--- config.mk ---
export PLATFORM = ihp-sg13g2
export DESIGN_NAME = store_write_buffer_flat
export DESIGN_NICKNAME = d
export VERILOG_FILES = /design/src/rtl/store_write_buffer_if.sv /design/src/rtl/store_write_buffer.sv /design/src/flat_wrapper.sv
export SDC_FILE = /design/constraint.sdc
export NUM_CORES = 1
export LEC_CHECK = 0
export ABC_AREA = 1
export BUFFER_PORTS_ARGS = -buffer_cell sg13g2_buf_2
export CAP_MARGIN = 10
export CORE_MARGIN = 25
export CORE_UTILIZATION = 30
export CTS_CLUSTER_SIZE = 7
export DETAILED_ROUTE_END_ITERATION = 10
export GPL_TIMING_DRIVEN = 0
export HOLD_SLACK_MARGIN = 0.03
export PLACE_DENSITY = 0.54
export SYNTH_ARGS = -nofsm -noshare
export SYNTH_HDL_FRONTEND = slang
export SYNTH_SLANG_ARGS = --single-unit
--- constraint.sdc ---
create_clock -name clk -period 2.2 [get_ports clk]
set_input_delay 0.22 -clock clk [delete_from_list [all_inputs] [get_ports clk]]
set_output_delay 0.22 -clock clk [all_outputs]
set_load 0.005 [all_outputs]
--- src/rtl/store_write_buffer_if.sv ---
// Cache-side and memory-side signal bundle for the posted store buffer.
// slave is the buffer's view; master is the cache/memory environment's view.
interface store_write_buffer_if #(
    parameter int ADDR_W = 32,
    parameter int DATA_W = 32
);
    logic              cache_read_request;
    logic              cache_write_request;
    logic [ADDR_W-1:0] cache_addr;
    logic [DATA_W-1:0] cache_write_data;
    logic              cache_response;
    logic [DATA_W-1:0] cache_read_data;
    logic              memory_read_request;
    logic              memory_write_request;
    logic [ADDR_W-1:0] memory_addr;
    logic [DATA_W-1:0] memory_write_data;
    logic              memory_response;
    logic [DATA_W-1:0] memory_read_data;
    logic              buffer_empty;

    modport slave (
        input  cache_read_request, cache_write_request, cache_addr, cache_write_data,
        input  memory_response, memory_read_data,
        output cache_response, cache_read_data,
        output memory_read_request, memory_write_request, memory_addr, memory_write_data,
        output buffer_empty
    );

    modport master (
        output cache_read_request, cache_write_request, cache_addr, cache_write_data,
        output memory_response, memory_read_data,
        input  cache_response, cache_read_data,
        input  memory_read_request, memory_write_request, memory_addr, memory_write_data,
        input  buffer_empty
    );
endinterface

--- src/rtl/store_write_buffer.sv ---
// Posted store buffer: stores are acked on enqueue and drained to memory in order;
// reads forward from the youngest buffered store or go to memory ahead of drains.
module store_write_buffer #(
    parameter int DEPTH  = 4,
    parameter int ADDR_W = 32,
    parameter int DATA_W = 32
) (
    input  logic                clk,
    input  logic                reset,
    store_write_buffer_if.slave bus
);
    localparam int PTR_W = $clog2(DEPTH);
    localparam int CNT_W = PTR_W + 1;

    typedef enum logic [1:0] {IDLE, DRAIN, READ, RESP} state_t;

    state_t            state_q, state_d;
    logic [PTR_W-1:0]  head_q, head_d, tail_q, tail_d;
    logic [CNT_W-1:0]  count_q, count_d;
    logic              cache_resp_q, cache_resp_d;
    logic [DATA_W-1:0] cache_rdata_q, cache_rdata_d;
    logic              mem_rd_q, mem_rd_d, mem_wr_q, mem_wr_d;
    logic [ADDR_W-1:0] mem_addr_q, mem_addr_d;
    logic [DATA_W-1:0] mem_wdata_q, mem_wdata_d;
    logic              empty_q, empty_d;

    logic [ADDR_W-1:0] fifo_addr_q [DEPTH];
    logic [DATA_W-1:0] fifo_data_q [DEPTH];

    logic              push, pop, rd_req, hit;
    logic [DATA_W-1:0] hit_data;
    logic [PTR_W-1:0]  idx;

    // Scan oldest to youngest so the last match is the youngest store.
    always_comb begin
        hit      = 1'b0;
        hit_data = '0;
        idx      = head_q;
        for (int unsigned i = 0; i < DEPTH; i++) begin
            idx = head_q + PTR_W'(i);
            if ((CNT_W'(i) < count_q) && (fifo_addr_q[idx] == bus.cache_addr)) begin
                hit      = 1'b1;
                hit_data = fifo_data_q[idx];
            end
        end
    end

    always_comb begin
        state_d       = state_q;
        head_d        = head_q;
        tail_d        = tail_q;
        count_d       = count_q;
        cache_resp_d  = 1'b0;
        cache_rdata_d = '0;
        mem_rd_d      = mem_rd_q;
        mem_wr_d      = mem_wr_q;
        mem_addr_d    = mem_addr_q;
        mem_wdata_d   = mem_wdata_q;

        pop    = (state_q == DRAIN) && bus.memory_response;
        push   = !cache_resp_q && bus.cache_write_request &&
                 ((count_q != CNT_W'(DEPTH)) || pop);
        rd_req = !cache_resp_q && bus.cache_read_request && !bus.cache_write_request &&
                 (state_q != READ) && (state_q != RESP);

        if (push) begin
            tail_d       = tail_q + PTR_W'(1);
            cache_resp_d = 1'b1;
        end
        if (pop) head_d = head_q + PTR_W'(1);
        if (push && !pop)      count_d = count_q + CNT_W'(1);
        else if (pop && !push) count_d = count_q - CNT_W'(1);

        if (rd_req && hit) begin
            cache_resp_d  = 1'b1;
            cache_rdata_d = hit_data;
        end

        case (state_q)
            IDLE: begin
                if (rd_req && !hit) begin
                    state_d    = READ;
                    mem_rd_d   = 1'b1;
                    mem_addr_d = bus.cache_addr;
                end else if (count_q != '0) begin
                    state_d     = DRAIN;
                    mem_wr_d    = 1'b1;
                    mem_addr_d  = fifo_addr_q[head_q];
                    mem_wdata_d = fifo_data_q[head_q];
                end
            end
            DRAIN: begin
                if (bus.memory_response) begin
                    state_d     = IDLE;
                    mem_wr_d    = 1'b0;
                    mem_addr_d  = '0;
                    mem_wdata_d = '0;
                end
            end
            READ: begin
                if (bus.memory_response) begin
                    state_d       = RESP;
                    mem_rd_d      = 1'b0;
                    mem_addr_d    = '0;
                    cache_resp_d  = 1'b1;
                    cache_rdata_d = bus.memory_read_data;
                end
            end
            RESP:    state_d = IDLE;
            default: state_d = IDLE;
        endcase

        empty_d = (count_d == '0) && !mem_wr_d;
    end

    always_ff @(posedge clk) begin
        if (!reset) begin
            state_q       <= IDLE;
            head_q        <= '0;
            tail_q        <= '0;
            count_q       <= '0;
            cache_resp_q  <= 1'b0;
            cache_rdata_q <= '0;
            mem_rd_q      <= 1'b0;
            mem_wr_q      <= 1'b0;
            mem_addr_q    <= '0;
            mem_wdata_q   <= '0;
            empty_q       <= 1'b1;
        end else begin
            state_q       <= state_d;
            head_q        <= head_d;
            tail_q        <= tail_d;
            count_q       <= count_d;
            cache_resp_q  <= cache_resp_d;
            cache_rdata_q <= cache_rdata_d;
            mem_rd_q      <= mem_rd_d;
            mem_wr_q      <= mem_wr_d;
            mem_addr_q    <= mem_addr_d;
            mem_wdata_q   <= mem_wdata_d;
            empty_q       <= empty_d;
        end
    end

    always_ff @(posedge clk) begin
        if (push) begin
            fifo_addr_q[tail_q] <= bus.cache_addr;
            fifo_data_q[tail_q] <= bus.cache_write_data;
        end
    end

    assign bus.cache_response       = cache_resp_q;
    assign bus.cache_read_data      = cache_rdata_q;
    assign bus.memory_read_request  = mem_rd_q;
    assign bus.memory_write_request = mem_wr_q;
    assign bus.memory_addr          = mem_addr_q;
    assign bus.memory_write_data    = mem_wdata_q;
    assign bus.buffer_empty         = empty_q;
endmodule
--- src/flat_wrapper.sv ---
// flat-port wrapper written by rule: the top's interface ports become plain ports
module store_write_buffer_flat 
#(
    parameter int DEPTH  = 4,
    parameter int ADDR_W = 32,
    parameter int DATA_W = 32
)
  (clk, reset, bus_cache_read_request, bus_cache_write_request, bus_cache_addr, bus_cache_write_data, bus_memory_response, bus_memory_read_data, bus_cache_response, bus_cache_read_data, bus_memory_read_request, bus_memory_write_request, bus_memory_addr, bus_memory_write_data, bus_buffer_empty);
  store_write_buffer_if #(.ADDR_W(ADDR_W), .DATA_W(DATA_W)) bus_i ();
  input  logic clk;
  input  logic reset;
  input wire logic [$bits(bus_i.cache_read_request)-1:0] bus_cache_read_request;
  input wire logic [$bits(bus_i.cache_write_request)-1:0] bus_cache_write_request;
  input wire logic [$bits(bus_i.cache_addr)-1:0] bus_cache_addr;
  input wire logic [$bits(bus_i.cache_write_data)-1:0] bus_cache_write_data;
  input wire logic [$bits(bus_i.memory_response)-1:0] bus_memory_response;
  input wire logic [$bits(bus_i.memory_read_data)-1:0] bus_memory_read_data;
  output wire logic [$bits(bus_i.cache_response)-1:0] bus_cache_response;
  output wire logic [$bits(bus_i.cache_read_data)-1:0] bus_cache_read_data;
  output wire logic [$bits(bus_i.memory_read_request)-1:0] bus_memory_read_request;
  output wire logic [$bits(bus_i.memory_write_request)-1:0] bus_memory_write_request;
  output wire logic [$bits(bus_i.memory_addr)-1:0] bus_memory_addr;
  output wire logic [$bits(bus_i.memory_write_data)-1:0] bus_memory_write_data;
  output wire logic [$bits(bus_i.buffer_empty)-1:0] bus_buffer_empty;
  assign bus_i.cache_read_request = bus_cache_read_request;
  assign bus_i.cache_write_request = bus_cache_write_request;
  assign bus_i.cache_addr = bus_cache_addr;
  assign bus_i.cache_write_data = bus_cache_write_data;
  assign bus_i.memory_response = bus_memory_response;
  assign bus_i.memory_read_data = bus_memory_read_data;
  assign bus_cache_response = bus_i.cache_response;
  assign bus_cache_read_data = bus_i.cache_read_data;
  assign bus_memory_read_request = bus_i.memory_read_request;
  assign bus_memory_write_request = bus_i.memory_write_request;
  assign bus_memory_addr = bus_i.memory_addr;
  assign bus_memory_write_data = bus_i.memory_write_data;
  assign bus_buffer_empty = bus_i.buffer_empty;
  store_write_buffer #(.DEPTH(DEPTH), .ADDR_W(ADDR_W), .DATA_W(DATA_W)) u_core (.clk(clk), .reset(reset), .bus(bus_i));
endmodule
--- ihp-sg13g2_excerpts/config.mk ---
# Some lines of ihp-sg13g2/config.mk
# The design's config.mk overrides what is set with ?=.
export DONT_USE_CELLS += \
sg13g2_lgcp_1 \
sg13g2_sighold \
sg13g2_slgcp_1 \
sg13g2_dfrbp_2
export CORE_MARGIN ?= 17.5
export PLACE_DENSITY ?= 0.65
export MIN_ROUTING_LAYER    ?= Metal2
export MAX_ROUTING_LAYER    ?= Metal5
--- ihp-sg13g2_excerpts/tech.lef ---
# Some lines of ihp-sg13g2/lef/sg13g2_tech.lef
LAYER Metal1
  TYPE ROUTING ;
  DIRECTION HORIZONTAL ;
  PITCH 0.42 ;
  WIDTH 0.16 ;
END Metal1
LAYER Metal2
  TYPE ROUTING ;
  DIRECTION VERTICAL ;
  PITCH 0.48 ;
  WIDTH 0.20 ;
END Metal2
LAYER Metal3
  TYPE ROUTING ;
  DIRECTION HORIZONTAL ;
  PITCH 0.42 ;
  WIDTH 0.20 ;
END Metal3
LAYER Metal4
  TYPE ROUTING ;
  DIRECTION VERTICAL ;
  PITCH 0.48 ;
  WIDTH 0.20 ;
END Metal4
LAYER Metal5
  TYPE ROUTING ;
  DIRECTION HORIZONTAL ;
  PITCH 0.42 ;
  WIDTH 0.20 ;
END Metal5
# Some lines of ihp-sg13g2/lef/sg13g2_stdcell.lef
SITE CoreSite
  CLASS CORE ;
  SIZE 0.48 BY 3.78 ;
END CoreSite
--- ihp-sg13g2_excerpts/setRC.tcl ---
# Some lines of ihp-sg13g2/setRC.tcl
# kohm/um and pF/um, for estimates until the routed wires are extracted.
set_layer_rc -layer Metal2 -resistance 2.53519E-03 -capacitance 1.69121E-04
set_layer_rc -layer Metal3 -resistance 1.54329E-03 -capacitance 1.82832E-04
set_layer_rc -layer Metal4 -resistance 6.31424E-04 -capacitance 1.66454E-04
set_layer_rc -layer Metal5 -resistance 6.84051E-04 -capacitance 8.57431E-05
set_wire_rc -signal -resistance 2.07259E-03 -capacitance 1.73072E-04
set_wire_rc -clock -resistance 2.48603E-03 -capacitance 1.44812E-04
--- ihp-sg13g2_excerpts/cells.lib ---
/* Excerpt of the cell library that the flow read, with its values unchanged. It holds, for a
   selection of cell families, the type with the most instances after synthesis (run 1). It also
   covers part of the worst setup path after layout (run 1). Delay tables are given for some arcs of
   that path, cut to the rows and columns near its slews and loads. Where several tables fit an
   arc's edges, the slowest sets its delay; tables that set no delay on this path are left out.
   Everything else is left out. */
/* ihp-sg13g2/lib/sg13g2_stdcell_typ_1p20V_25C.lib */
library (sg13g2_stdcell_typ_1p20V_25C) {
  delay_model : table_lookup;
  capacitive_load_unit (1,pf);
  leakage_power_unit : "1pW";
  time_unit : "1ns";
  voltage_unit : "1V";
  nom_temperature : 25;
  nom_voltage : 1.2;
  operating_conditions (sg13g2_stdcell_typ_1p20V_25C) {
    process : 1;
    temperature : 25;
    voltage : 1.2;
  }
  lu_table_template (TIMING_DELAY_7x7ds1) {
    variable_1 : input_net_transition;
    variable_2 : total_output_net_capacitance;
  }
  cell (sg13g2_a21oi_1) {
    area : 9.072;
    cell_leakage_power : 114.477;
    pin (Y) {
      direction : "output";
      function : "!((A1*A2)+B1)";
      timing () {
        related_pin : "A2";
        timing_sense : negative_unate;
        timing_type : combinational;
        cell_rise (TIMING_DELAY_7x7ds1) {
          index_1 ("0.0966, 0.174");
          index_2 ("0.001, 0.0234");
          values ( \
            "0.0831245, 0.219637", \
            "0.100136, 0.247476" \
          );
        }
      }
    }
    pin (A1) {
      direction : "input";
      capacitance : 0.00301392;
    }
    pin (A2) {
      direction : "input";
      capacitance : 0.00304949;
    }
    pin (B1) {
      direction : "input";
      capacitance : 0.00287829;
    }
  }
  cell (sg13g2_buf_8) {
    area : 23.5872;
    pin (X) {
      direction : "output";
      function : "A";
      timing () {
        related_pin : "A";
        timing_sense : positive_unate;
        timing_type : combinational;
        cell_rise (TIMING_DELAY_7x7ds1) {
          index_1 ("0.0186, 0.0966");
          index_2 ("0.001, 0.1872");
          values ( \
            "0.0558704, 0.128711", \
            "0.0936785, 0.167695" \
          );
        }
      }
    }
    pin (A) {
      direction : "input";
      capacitance : 0.00856578;
    }
  }
  cell (sg13g2_dfrbpq_1) {
    area : 48.9888;
    cell_leakage_power : 510.516;
    pin (Q) {
      direction : "output";
      function : "IQ";
    }
    pin (CLK) {
      direction : "input";
      capacitance : 0.00276968;
    }
    pin (D) {
      direction : "input";
      capacitance : 0.00141962;
    }
    pin (RESET_B) {
      direction : "input";
      capacitance : 0.00508666;
    }
    ff (IQ,IQN) {
      clear : "RESET_B'";
      clocked_on : "CLK";
      next_state : "D";
    }
  }
  cell (sg13g2_inv_1) {
    area : 5.4432;
    cell_leakage_power : 63.0032;
    pin (Y) {
      direction : "output";
      function : "!(A)";
    }
    pin (A) {
      direction : "input";
      capacitance : 0.00286745;
    }
  }
  cell (sg13g2_nand2_1) {
    area : 7.2576;
    cell_leakage_power : 81.2456;
    pin (Y) {
      direction : "output";
      function : "!(A*B)";
    }
    pin (A) {
      direction : "input";
      capacitance : 0.00288593;
    }
    pin (B) {
      direction : "input";
      capacitance : 0.00297812;
    }
  }
  cell (sg13g2_nand2_2) {
    area : 10.8864;
    pin (Y) {
      direction : "output";
      function : "!(A*B)";
      timing () {
        related_pin : "B";
        timing_sense : negative_unate;
        timing_type : combinational;
        cell_fall (TIMING_DELAY_7x7ds1) {
          index_1 ("0.0186, 0.0966, 0.174, 0.3294");
          index_2 ("0.001, 0.0468");
          values ( \
            "0.0335398, 0.133185", \
            "0.0573555, 0.170153", \
            "0.0707263, 0.201703", \
            "0.0874377, 0.253501" \
          );
        }
      }
    }
    pin (A) {
      direction : "input";
      capacitance : 0.00559162;
    }
    pin (B) {
      direction : "input";
      capacitance : 0.00571313;
    }
  }
  cell (sg13g2_o21ai_1) {
    area : 9.072;
    cell_leakage_power : 126.64;
    pin (Y) {
      direction : "output";
      function : "!((A1+A2)*B1)";
      timing () {
        related_pin : "B1";
        timing_sense : negative_unate;
        timing_type : combinational;
        when : "(!A1 * A2)";
        cell_fall (TIMING_DELAY_7x7ds1) {
          index_1 ("0.0186, 0.0966, 0.174");
          index_2 ("0.001, 0.0234");
          values ( \
            "0.0305325, 0.125421", \
            "0.0513187, 0.164905", \
            "0.0623565, 0.198658" \
          );
        }
      }
    }
    pin (A1) {
      direction : "input";
      capacitance : 0.00337155;
    }
    pin (A2) {
      direction : "input";
      capacitance : 0.0033406;
    }
    pin (B1) {
      direction : "input";
      capacitance : 0.00320963;
    }
  }
}
[After elaboration in Yosys (flattened, before gate mapping)]
Memory sizes are Yosys's and may differ from the RTL's. A register that Yosys moved wholly into a read port is not among the register bits.
Index checks and enable logic that the tools add are counted.
Operators by class
  $add $sub $neg: 6
  $mul: 0
  div/mod/pow operators: 0
  magnitude comparators: 4
  equal/unequal tests: 17
  shift operators: 0
  muxes and demuxes: 41
  bitwise gates (word level): 0
  reduce and logical (&&, ||, !) cells: 34
Operators with widths (count)
  $mux W32: 12
  $eq A32 B32 Y1: 4
  $pmux W32 S2: 2
  $logic_and A1 B1 Y1: 16
  $mux W2: 8
  $mux W1: 14
  $ne A2 B2 Y1 const B: 5
  $reduce_and A3 Y1: 3
  $pmux W2 S4: 1
  $logic_not A1 Y1: 6
  $lt A1 B3 Y1 const A: 2
  $lt A2 B3 Y1 const A: 2
  $mux W3: 2
  $ne A2 B1 Y1 const B: 3
  $reduce_bool A2 Y1: 3
  $add A2 B1 Y2 const B: 2
  $add A2 B2 Y2 const B: 2
  $eq A2 B2 Y1 const B: 2
  $pmux W1 S2: 2
  $reduce_and A4 Y1: 1
  $add A3 B1 Y3 const B: 1
  $logic_not A3 Y1: 1
  $ne A3 B1 Y1 const B: 1
  $ne A3 B3 Y1 const B: 1
  6 further kinds: 6
Word-level totals
  flip-flop bits (word level): 109
  bits in latches: 0
  RAM bits: 256
  ROM bits: 0
  input port bits: 101
  logic and storage cells: 115
  memories kept: 2
Memory list
  u_core.fifo_addr_q: depth 4, bits a word 32, rd ports 4, clocked after memory_dff 1, write ports 1, RTL line store_write_buffer.sv:27  | logic [ADDR_W-1:0] fifo_addr_q [DEPTH];
  u_core.fifo_data_q: depth 4, bits a word 32, rd ports 4, clocked after memory_dff 1, write ports 1, RTL line store_write_buffer.sv:28  | logic [DATA_W-1:0] fifo_data_q [DEPTH];

[Logic depth before layout (Yosys ltp)]
Gate-level depths: netlist (run 1).
An unclocked memory read counts as a cell.
  depth after elaboration: 13
  depth in mapped cells: 26

[Worst setup path after synthesis (run 1)]
No wires, ideal clock.
  path kind: flip-flop to flip-flop
  start: register u_core.head_q[0]
  end: register u_core.mem_wdata_q[19] (netlist: u_core.bus.memory_write_data[19])
  setup time: 0.124 ns
  arrival: 1.922 ns
  required time: 2.076 ns
  path slack: 0.154 ns
  stages on the path, launching flop included: 24
  path buffers: 9
  cells stage by stage: dfrbpq_1 buf_16 xor2_1 buf_8 buf_16 buf_16 nand2_1 o21ai_1 xnor2_1 nor2_1 nand2_1 nor2_1 nand3_1 buf_8 nand2_2 buf_8 nor3_2 buf_8 a22oi_1 buf_8 buf_8 nand2_2 o21ai_1 nor2_1
Between the ends
  cells in the longest elaborated chain, start to end: 11
Ends and longest elaborated chain
  start: declaration: RTL line store_write_buffer.sv:18  | logic [PTR_W-1:0] head_q, head_d, tail_q, tail_d;
  start signal: assignment: RTL line store_write_buffer.sv:119  | head_q <= '0;
  start signal: assignment: RTL line store_write_buffer.sv:131  | head_q <= head_d;
  $add A2 B1 Y2: RTL line store_write_buffer.sv:40  | idx = head_q + PTR_W'(i);
  $mem_v2 Z4 W32 (*)
  $eq A32 B32 Y1: RTL line store_write_buffer.sv:41  | if ((CNT_W'(i) < count_q) && (fifo_addr_q[idx] == bus.cache_addr)) begin
  $logic_and A1 B1 Y1: RTL line store_write_buffer.sv:41
  $mux W1 (2 in a row): RTL line store_write_buffer.sv:41
  $mux W1 (*): RTL line store_write_buffer.sv:41
  $logic_not A1 Y1 (*): RTL line store_write_buffer.sv:81  | if (rd_req && !hit) begin
  $logic_and A1 B1 Y1 (*): RTL line store_write_buffer.sv:81
  $ne A2 B2 Y1 (no line) (*)
  $reduce_and A4 Y1 (no line) (*)
  end signal: assignment: RTL line store_write_buffer.sv:139  | mem_wdata_q <= mem_wdata_d;
  end: declaration: RTL line store_write_buffer.sv:24  | logic [DATA_W-1:0] mem_wdata_q, mem_wdata_d;
Every way passes the cells marked *; elsewhere a longest branch is shown, timed or not.
A chain may end at the register's enable or synchronous reset.

[Worst setup path after layout (run 1)]
  start: register u_core.head_q[0]
  end: register u_core.cache_rdata_q[26] (netlist: u_core.bus.cache_read_data[26])
Between the ends
  cells in the longest elaborated chain, start to end: 11
Ends and longest elaborated chain
  $add A2 B1 Y2: RTL line store_write_buffer.sv:40
  $mem_v2 Z4 W32
  $eq A32 B32 Y1: RTL line store_write_buffer.sv:41
  $logic_and A1 B1 Y1: RTL line store_write_buffer.sv:41
  $mux W1 (3 in a row): RTL line store_write_buffer.sv:41
  $logic_and A1 B1 Y1: RTL line store_write_buffer.sv:74  | if (rd_req && hit) begin
  $mux W32 (*): RTL line store_write_buffer.sv:74
  $mux W32: RTL line store_write_buffer.sv:101  | if (bus.memory_response) begin
  $mux W32 (*): RTL line store_write_buffer.sv:79  | case (state_q)
  end signal: assignment: RTL line store_write_buffer.sv:135  | cache_rdata_q <= cache_rdata_d;
  end: declaration: RTL line store_write_buffer.sv:21  | logic [DATA_W-1:0] cache_rdata_q, cache_rdata_d;
Marked as above.

[Use of the excerpt's cells after synthesis (run 1)]
Instances and area
  nand2_1: count 1249, area 9064.7 um^2
  o21ai_1: count 517, area 4690.2 um^2
  a21oi_1: count 373, area 3383.9 um^2
  dfrbpq_1: count 367, area 17978.9 um^2
  inv_1: count 275, area 1496.9 um^2
  nand2_2: count 134, area 1458.8 um^2
  buf_8: count 51, area 1202.9 um^2
  types not in the excerpt (25): count 1047, area 10110.3 um^2
  all cells: count 4013, area 49386.6 um^2

[Cell delays on the worst setup path of the routed design (run 1)]
Extracted parasitics: loads include the wires, and delays are computed at the effective capacitance, not at the whole load.
Launch
  path kind: flip-flop to flip-flop
  clock arrival at the launching flip-flop: 0.2995 ns
Arc by arc
  dfrbpq_2: arc CLK -> Q, transitions rise -> fall, wire delay to the input 0.0000 ns, input transition 0.0232 ns, fanout 1, load capacitance 0.0190 pF, arc delay 0.1933 ns, output arrival 0.4928 ns
  buf_16: arc A -> X, transitions fall -> fall, wire delay to the input 0.0003 ns, input transition 0.0417 ns, fanout 8, load capacitance 0.0884 pF, arc delay 0.0887 ns, output arrival 0.5818 ns
  buf_16: arc A -> X, transitions fall -> fall, wire delay to the input 0.0027 ns, input transition 0.0324 ns, fanout 3, load capacitance 0.0472 pF, arc delay 0.0775 ns, output arrival 0.6620 ns
  buf_16: arc A -> X, transitions fall -> fall, wire delay to the input 0.0021 ns, input transition 0.0249 ns, fanout 8, load capacitance 0.0930 pF, arc delay 0.0807 ns, output arrival 0.7447 ns
  buf_8: arc A -> X, transitions fall -> fall, wire delay to the input 0.0043 ns, input transition 0.0335 ns, fanout 3, load capacitance 0.0567 pF, arc delay 0.0885 ns, output arrival 0.8375 ns
  buf_8: arc A -> X, transitions fall -> fall, wire delay to the input 0.0014 ns, input transition 0.0362 ns, fanout 8, load capacitance 0.0950 pF, arc delay 0.1034 ns, output arrival 0.9424 ns
  nand2_1: arc A -> Y, transitions fall -> rise, wire delay to the input 0.0012 ns, input transition 0.0506 ns, fanout 1, load capacitance 0.0070 pF, arc delay 0.0507 ns, output arrival 0.9943 ns
  nand2_2: arc B -> Y, transitions rise -> fall, wire delay to the input 0.0001 ns, input transition 0.0496 ns, fanout 2, load capacitance 0.0139 pF, arc delay 0.0725 ns, output arrival 1.0669 ns
  nand2_1: arc B -> Y, transitions fall -> rise, wire delay to the input 0.0002 ns, input transition 0.0557 ns, fanout 1, load capacitance 0.0051 pF, arc delay 0.0519 ns, output arrival 1.1189 ns
  nand2_1: arc A -> Y, transitions rise -> fall, wire delay to the input 0.0000 ns, input transition 0.0401 ns, fanout 1, load capacitance 0.0061 pF, arc delay 0.0588 ns, output arrival 1.1778 ns
  xnor2_1: arc B -> Y, transitions fall -> rise, wire delay to the input 0.0000 ns, input transition 0.0483 ns, fanout 2, load capacitance 0.0259 pF, arc delay 0.2081 ns, output arrival 1.3859 ns
  nand2_2: arc B -> Y, transitions rise -> fall, wire delay to the input 0.0008 ns, input transition 0.2385 ns, fanout 1, load capacitance 0.0105 pF, arc delay 0.1078 ns, output arrival 1.4945 ns
  (+4 left out)
  buf_8: arc A -> X, transitions fall -> fall, wire delay to the input 0.0020 ns, input transition 0.3012 ns, fanout 2, load capacitance 0.0162 pF, arc delay 0.1601 ns, output arrival 2.1177 ns
  nand2_2: arc A -> Y, transitions fall -> rise, wire delay to the input 0.0001 ns, input transition 0.0343 ns, fanout 1, load capacitance 0.0097 pF, arc delay 0.0376 ns, output arrival 2.1553 ns
  buf_8: arc A -> X, transitions rise -> rise, wire delay to the input 0.0001 ns, input transition 0.0768 ns, fanout 4, load capacitance 0.0258 pF, arc delay 0.0938 ns, output arrival 2.2493 ns
  buf_8: arc A -> X, transitions rise -> rise, wire delay to the input 0.0003 ns, input transition 0.0283 ns, fanout 2, load capacitance 0.0249 pF, arc delay 0.0699 ns, output arrival 2.3195 ns
  o21ai_1: arc A1 -> Y, transitions rise -> fall, wire delay to the input 0.0001 ns, input transition 0.0257 ns, fanout 1, load capacitance 0.0054 pF, arc delay 0.0676 ns, output arrival 2.3872 ns
  buf_4: arc A -> X, transitions fall -> fall, wire delay to the input 0.0000 ns, input transition 0.0598 ns, fanout 4, load capacitance 0.0537 pF, arc delay 0.1183 ns, output arrival 2.5055 ns
  buf_8: arc A -> X, transitions fall -> fall, wire delay to the input 0.0004 ns, input transition 0.0552 ns, fanout 1, load capacitance 0.0118 pF, arc delay 0.0843 ns, output arrival 2.5902 ns
  buf_8: arc A -> X, transitions fall -> fall, wire delay to the input 0.0002 ns, input transition 0.0213 ns, fanout 2, load capacitance 0.0377 pF, arc delay 0.0770 ns, output arrival 2.6673 ns
  buf_16: arc A -> X, transitions fall -> fall, wire delay to the input 0.0009 ns, input transition 0.0287 ns, fanout 8, load capacitance 0.0715 pF, arc delay 0.0802 ns, output arrival 2.7484 ns
  a21oi_2: arc B1 -> Y, transitions fall -> rise, wire delay to the input 0.0002 ns, input transition 0.0286 ns, fanout 1, load capacitance 0.0044 pF, arc delay 0.0538 ns, output arrival 2.8025 ns
  o21ai_1: arc B1 -> Y, transitions rise -> fall, wire delay to the input 0.0000 ns, input transition 0.0493 ns, fanout 1, load capacitance 0.0229 pF, arc delay 0.1385 ns, output arrival 2.9410 ns
  a21oi_1: arc A2 -> Y, transitions fall -> rise, wire delay to the input 0.0007 ns, input transition 0.1499 ns, fanout 1, load capacitance 0.0030 pF, arc delay 0.1077 ns, output arrival 3.0495 ns
End of the path
  arrival: 3.0495 ns
  required time: 2.3739 ns
  path slack: -0.6756 ns

==> results of run 1 <==
-- path summary, 6_finish.rpt --
path                             startpoint                              to  slack [ps]  depth (start not counted)
setup reg to reg           u_core.head_q[0]  u_core.bus.cache_read_data[26]        -680                         27
hold / removal     bus_memory_read_data[30]  u_core.bus.cache_read_data[30]         140                          3
setup / recovery           u_core.head_q[0]  u_core.bus.cache_read_data[26]        -680                         27
hold reg to reg   u_core.fifo_data_q[1][17]       u_core.fifo_data_q[1][17]         300                          2
-- registers in the layout, indices dropped and copies added, names as in the netlist, named ones only --
| register | count |
|---|---|
| u_core.bus.buffer_empty | 1 |
| u_core.bus.memory_addr | 32 |
| u_core.bus.memory_write_request | 1 |
| u_core.bus.cache_read_data | 32 |
| u_core.fifo_addr_q | 128 |
| u_core.fifo_data_q | 128 |
| u_core.head_q | 2 |
| u_core.state_q | 2 |
| u_core.bus.memory_write_data | 32 |
| u_core.count_q | 3 |
| u_core.tail_q | 2 |
| u_core.bus.memory_read_request | 1 |
| u_core.bus.cache_response | 1 |
-- per-layer routing --
layer / wire length [um] / share of wire
Metal2: 81300 / 0.42
Metal3: 89400 / 0.47
Metal4: 18900 / 0.099
Metal5: 1880 / 0.0098
-- stage by stage --
step	power, W	area, um2	cells	setup TNS, ps	utilization
2_1_floorplan	0.0232	52000	4379	0	-
3_3_place_gp	0.0277	53600	4551	-120980	0.330
3_5_place_dp	0.0286	55600	4826	-329350	0.343
4_1_cts	0.0379	64000	5092	-54080	0.394
5_1_grt	0.0406	64700	5108	-70830	0.399
6_report	0.0388	64700	5108	-58790	0.399
-- repair_timing --
item | CTS | global route
hold buffers | 30 | 0
setup endpoints to repair | 361 | 307
gates resized for setup | 548 | 91
setup buffers | 181 | 26
pin swaps | 150 | 90
endpoints found under the hold margin | 31 | 0
-- critical path: stages (launching register included) --
cell      delay (ps)
dfrbpq_2         190
buf_16            90
buf_16            80
buf_16            80
buf_8             90
buf_8            100
nand2_1           50
nand2_2           70
nand2_1           50
nand2_1           60
xnor2_1          210
nand2_2          110
nor2_2            80
nand2_1           70
nor2b_2           50
nand3_1          260
buf_8            160
nand2_2           40
buf_8             90
buf_8             70
o21ai_1           70
buf_4            120
buf_8             80
buf_8             80
buf_16            80
a21oi_2           50
o21ai_1          140
a21oi_1          110
-- power groups by stage --
stage	Clock, W	Combinational, W	Sequential [W]
finish	0.00662	0.0184	0.0137
global route	0.00690	0.0197	0.0139
CTS	0.00664	0.0176	0.0137
detailed placement	0	0.0148	0.0137
global placement	0	0.0140	0.0137
floorplan	0	0.00997	0.0132
-- final cells by class --
type / count / area, um2 / share of cell area
diodes: 1 / 5.44 / 0.0000841
flip-flops and latches: 367 / 18000 / 0.278
repair buffers: 664 / 8350 / 0.129
multi-input cells: 3056 / 26500 / 0.410
clock buffers: 65 / 2950 / 0.0456
clock inverters: 1 / 10.9 / 0.000168
plain buffers: 309 / 4690 / 0.0725
tie cells: 367 / 2660 / 0.0412
inverters: 278 / 1550 / 0.0239
-- kinds of logic after synthesis --
logic type / Yosys count / share of synthesized area
other: 1 / 0.000147
buffers and inverters: 589 / 0.113
AND/OR/NAND/NOR: 2069 / 0.333
multiplexers: 2 / 0.000735
AO/OA/AOI/OAI: 931 / 0.173
flip-flops: 367 / 0.364
XOR/XNOR: 54 / 0.0159
-- cell usage in the layout, fill, tap and decap left out, types with 35 or more instances in the layout --
cell | Yosys | routed
dfrbpq_1 | 367 | 364
buf_16 | 19 | 146
nor2_2 | 8 | 37
nand2_2 | 134 | 204
nor2_1 | 266 | 237
o21ai_1 | 517 | 517
nand3_1 | 201 | 201
a22oi_1 | 37 | 37
buf_2 | 49 | 291
buf_1 | 170 | 420
buf_8 | 51 | 110
nand2b_1 | 71 | 71
nand2_1 | 1249 | 1179
xnor2_1 | 53 | 53
tiehi | 1 | 367
inv_1 | 275 | 272
a21oi_1 | 373 | 337
buf_4 | 22 | 41
a21oi_2 | 0 | 36
nor3_1 | 57 | 38
nor2b_2 | 31 | 35
==> summary.md, run 1 <==
| Metric | Value |
|---|---|
| Fill cells | `10565` |
| CTS tree | `done` |
| Post-Synthesis Cells | `roughly 4000` |
| Worst min path class | `input pin to flip-flop` |
| Synth top area cells | `dfrbpq_1 36%, nand2_1 18%, o21ai_1 9.5%` |
| Startpoint types | `flip-flop` |
| H-tree depth | `3` |
| Metal4 usage | `0.0141` |
| Cell accounting for the most synthesized area | `dfrbpq_1` |
| Pre-antenna DRT Iters | `5` |
| Max Slew Vio Count | `0` |
| Starting Density | `0.304` |
| Pins over their fanout limit | `0` |
| Switch share | `0.362` |
| First-pass GRT wire length | `262000 um` |
| Tightest Pin Transition | `around 600 ps` |
| Drt drc | `0` |
| Ports | `~200` |
| Comb power frac | `0.475` |
| Final period util | `1.31` |
| Routed via count | `between 30000 and 40000` |
| Final WL | `191000 um` |
| Mean Syn Cell Area | `roughly 12 um2` |
| PortBufs | `172` |
| Antenna Nets Post-Route | `0` |
| Final setup margin | `-676 ps` |
| Register area share after synthesis | `0.364` |
| Status | `complete, but fails checks` |
| Max Fclk | `about 350 MHz` |
| FF+latch count, synth | `367` |
| Largest net degree at the start of global routing | `9` |
| Setup violations, final | `between 100 and 150` |
| Unrepaired setup endpoints after global routing | `yes` |
| Final hold vios | `0` |
| CTS max path bufs | `3` |
| Core area | `roughly 0.16 mm2` |
| Worst slew margin | `0.766` |
| Area share of the largest cell type after synthesis | `0.364` |
| Die Wd | `around 460 um` |
| Failing checks | `negative setup slack` |
| Row count | `~110` |
| Min cycle time layout | `2880 ps` |
| Fraction of layout instances using a drive strength above 1 | `0.182` |
| Final GP Congestion | `~0.6` |
| CP max FO | `8` |
| Clk pwr share | `0.171` |
| Die Area | `approximately 0.21 mm2` |
| Drt via density | `around 6.2` |
| Count of cell types in the netlist | `32` |
| Int Pwr | `~0.025 W` |
| Max-Cap Viols | `0` |
| DRT iter0 DRCs | `2823` |
| DIE HEIGHT | `between 400 and 500 um` |
| Clock latency at the later pin of the worst-skew pair | `310 ps` |
| Metal3 Resource Use GR | `0.199` |
| Initial antenna violation count | `2` |
| Sequential power share | `0.354` |
| Post-DP HPWL | `153000 um` |
| Dpl ws | `-2580 ps` |
| Pwr Density | `599 mW/mm2` |
| CP arrival | `3050 ps` |
| # Taps | `0` |
| CP Class | `flip-flop to flip-flop` |
| GRT Max-Usage Layer | `Metal2` |
| CTS Root Cell | `buf_16` |
| Vias in the first global route | `30091` |
| CTS buffer count | `62` |
| Setup Skew | `15.7 ps` |
| Nets | `between 5000 and 6000` |
| Synth top cells by count | `1249 x nand2_1, 517 x o21ai_1, 373 x a21oi_1, 367 x dfrbpq_1, 275 x inv_1` |
| Psw | `~0.014 W` |
| Remaining Overflow, GRT | `0` |
| Routed len/inst | `about 37 um` |
| Leak | `6490 nW` |
| WHS | `around 140 ps` |
| GRT Overall Usage | `0.116` |
| Most common cell in the synthesized netlist | `nand2_1` |
| Worst Setup End Kind | `flip-flop` |
| Sinks on Clock Net | `roughly 370` |
| Max VDD drop | `22.3 mV` |
| Req. time, crit path | `~2400 ps` |
| Ys Warns | `1` |
| Clock-pin transition on the worst setup and hold timing paths | `approximately 30 ps` |
| Area Overhead vs Synth | `31.0%` |
| GRT Metal2 Usage | `0.252` |
| Most used DFF post-synth | `dfrbpq_1` |
| Area of the mapped netlist | `between 0.04 and 0.05 mm2` |
Note: power is estimated with default switching activity, not from simulation.
==> run 2, diff against run 1 <==
- CORE_UTILIZATION: 30 -> 50
- PLACE_DENSITY: 0.54 -> 0.72
==> run 2 against run 1 <==
The flow still finishes with violations (negative setup slack). Clock skew up 6.4 ps. Core utilization up 26 points. First-iteration DRC count up 19%. Largest power group unchanged.
==> summary.md, run 2 (synthesis results as in run 1) <==
| Metric | Value |
|---|---|
| Status | `complete, but fails checks` |
| Failing checks | `negative setup slack` |
| H-tree depth | `3` |
| Leak | `around 2500 nW` |
| First-pass GRT wire length | `243000 um` |
| HP Start | `reset` |
| Critical Path Slowest Stage Cell | `nand3_1` |
| Pre-antenna DRT Iters | `6` |
| Tightest Pin Transition | `~420 ps` |
| Row count | `82` |
| Min cycle time layout | `2850 ps` |
| Most common cell after layout, fill and taps aside | `nand2_1` |
| Unrepaired setup endpoints after global routing | `yes` |
| WHS | `approximately 79 ps` |
| Dpl cell area | `approximately 0.056 mm2` |
| Startpoint types | `flip-flop` |
| Sinks on Clock Net | `about 370` |
| Largest net degree at the start of global routing | `9` |
| Max Slew Vio Count | `0` |
| Req. time, crit path | `2360 ps` |
| Remaining Overflow, GRT | `0` |
| CTS Root Cell | `buf_16` |
| Worst Setup End Kind | `flip-flop` |
| Critical Path Start | `u_core.head_q[0]` |
| CP peak stage delay | `approximately 210 ps` |
| Most frequent cells in the layout | `1200 x nand2_1, 517 x o21ai_1, 410 x buf_1` |
| Pwr Density | `604 mW/mm2` |
| Nets | `5153` |
| DIE HEIGHT | `approximately 360 um` |
| Final WL | `between 150000 and 200000 um` |
| Vias in the first global route | `roughly 30000` |
| CTS buffer count | `between 60 and 70` |
| Buffers & Inverters on Critical Path | `14` |
| Area Overhead vs Synth | `28.7%` |
| Final GP Congestion | `about 0.7` |
| Area occupied by multi-input gates | `around 0.026 mm2` |
| CP dominant cell by count | `buf_16` |
| Final period util | `1.30` |
| N_diodes | `0` |
| Max Fclk | `350 MHz` |
| Largest registers | `u_core.fifo_addr_q: 128 flops, u_core.fifo_data_q: 128 flops` |
| Post-DP HPWL | `approximately 140000 um` |
| Fill cells | `just over 5000` |
| Die Area | `0.133 mm2` |
| Ports | `around 200` |
| Fraction of layout instances using a drive strength above 1 | `0.177` |
| Reg2reg start | `u_core.head_q[0]` |
| Routed via count | `~32000` |
| Clock-pin transition on the worst setup and hold timing paths | `approximately 20 ps` |
| Die Wd | `between 300 and 400 um` |
| Worst slew margin | `0.833` |
| Flip-flop and latch area | `between 0.015 and 0.02 mm2` |
| Pins over their fanout limit | `0` |
| Core area | `about 0.097 mm2` |
| Initial antenna violation count | `0` |
| Fin Setup TNS | `-58750 ps` |
| Antenna Nets Post-Route | `0` |
| GRT Overall Usage | `0.165` |
| Post-route cell area | `0.0636 mm2` |
| Setup violations, final | `about 100` |
| Max VDD drop | `slightly above 40 mV` |
| Max-Cap Viols | `0` |
| Delay-heaviest family, CP | `buffers and inverters` |
| Starting Density | `0.508` |
| Drt drc | `0` |
| Worst min path class | `input pin to flip-flop` |
| Drt via density | `~6.4` |
| CP Class | `flip-flop to flip-flop` |
| Final hold vios | `0` |
| # Taps | `0` |
| CP max FO | `8` |
| Routed len/inst | `between 30 and 40 um` |
| DRT iter0 DRCs | `~3400` |
| CTS tree | `done` |
| CTS max path bufs | `3` |
| PortBufs | `between 150 and 200` |
| Setup Skew | `around 22 ps` |
| Dpl ws | `-2340 ps` |
| Clock latency at the later pin of the worst-skew pair | `between 300 and 400 ps` |
| Final setup margin | `-653 ps` |
| CP arrival | `between 3000 and 4000 ps` |
-- run 2: cell types whose count changed in the layout (fill, tap and decap cells not counted), sizes merged --
cell,before,now
buf,1008,979
antennanp,1,0
dlygate4sd3,30,6
-- run 2: tightest hold or removal path, stage by stage --
cell and delay (ps):
buf_8 60, nand2_2 30, nor2b_1 20
-- run 2: timing repair --
item | CTS | global route
hold buffers | 6 | 0
gates resized for setup | 465 | 136
gates cloned | 0 | 0
endpoints found under the hold margin | 6 | 0
endpoints found under the setup margin | 350 | 304
setup buffers | 143 | 34
pin swaps | 97 | 89
-- run 2: path summary, 6_finish.rpt --
check	end	slack [ps]	cells past startpoint
worst min-delay path	u_core.bus.memory_addr[4]	80	3
worst max register to register	u_core.bus.cache_read_data[19]	-650	28
worst max-delay path	u_core.bus.cache_read_data[19]	-650	28
worst min register to register	u_core.fifo_data_q[1][18]	310	2
-- run 2: area by class of cell --
cell class / instances / share of cell area
Buffer: 305 / 0.0680
Clock buffer: 65 / 0.0464
Clock inverter: 1 / 0.000171
Inverter: 278 / 0.0242
Multi-Input combinational cell: 3056 / 0.416
Sequential cell: 367 / 0.283
Tie cell: 367 / 0.0419
Timing Repair Buffer: 615 / 0.121
-- run 2: per-stage QoR --
stage,utilization,cells,total power [W]
2_1_floorplan,-,4379,0.0232
3_3_place_gp,0.552,4551,0.0273
3_5_place_dp,0.572,4826,0.0283
4_1_cts,0.644,5036,0.0370
5_1_grt,0.654,5054,0.0398
6_report,0.654,5054,0.0384
-- run 2: power by group --
group	total, W	switching, W	internal, W
Clock	0.00650	0.00221	0.00429
Combinational	0.0182	0.0102	0.00792
Sequential	0.0137	0.00144	0.0123
-- run 2: layer usage --
layer	global-route usage	routed length, um	vias to the layer above
Metal5	0.0129	5770	-
Metal4	0.0354	23300	345
Metal3	0.282	79600	2518
Metal2	0.336	65600	14332
Metal1	-	-	14945
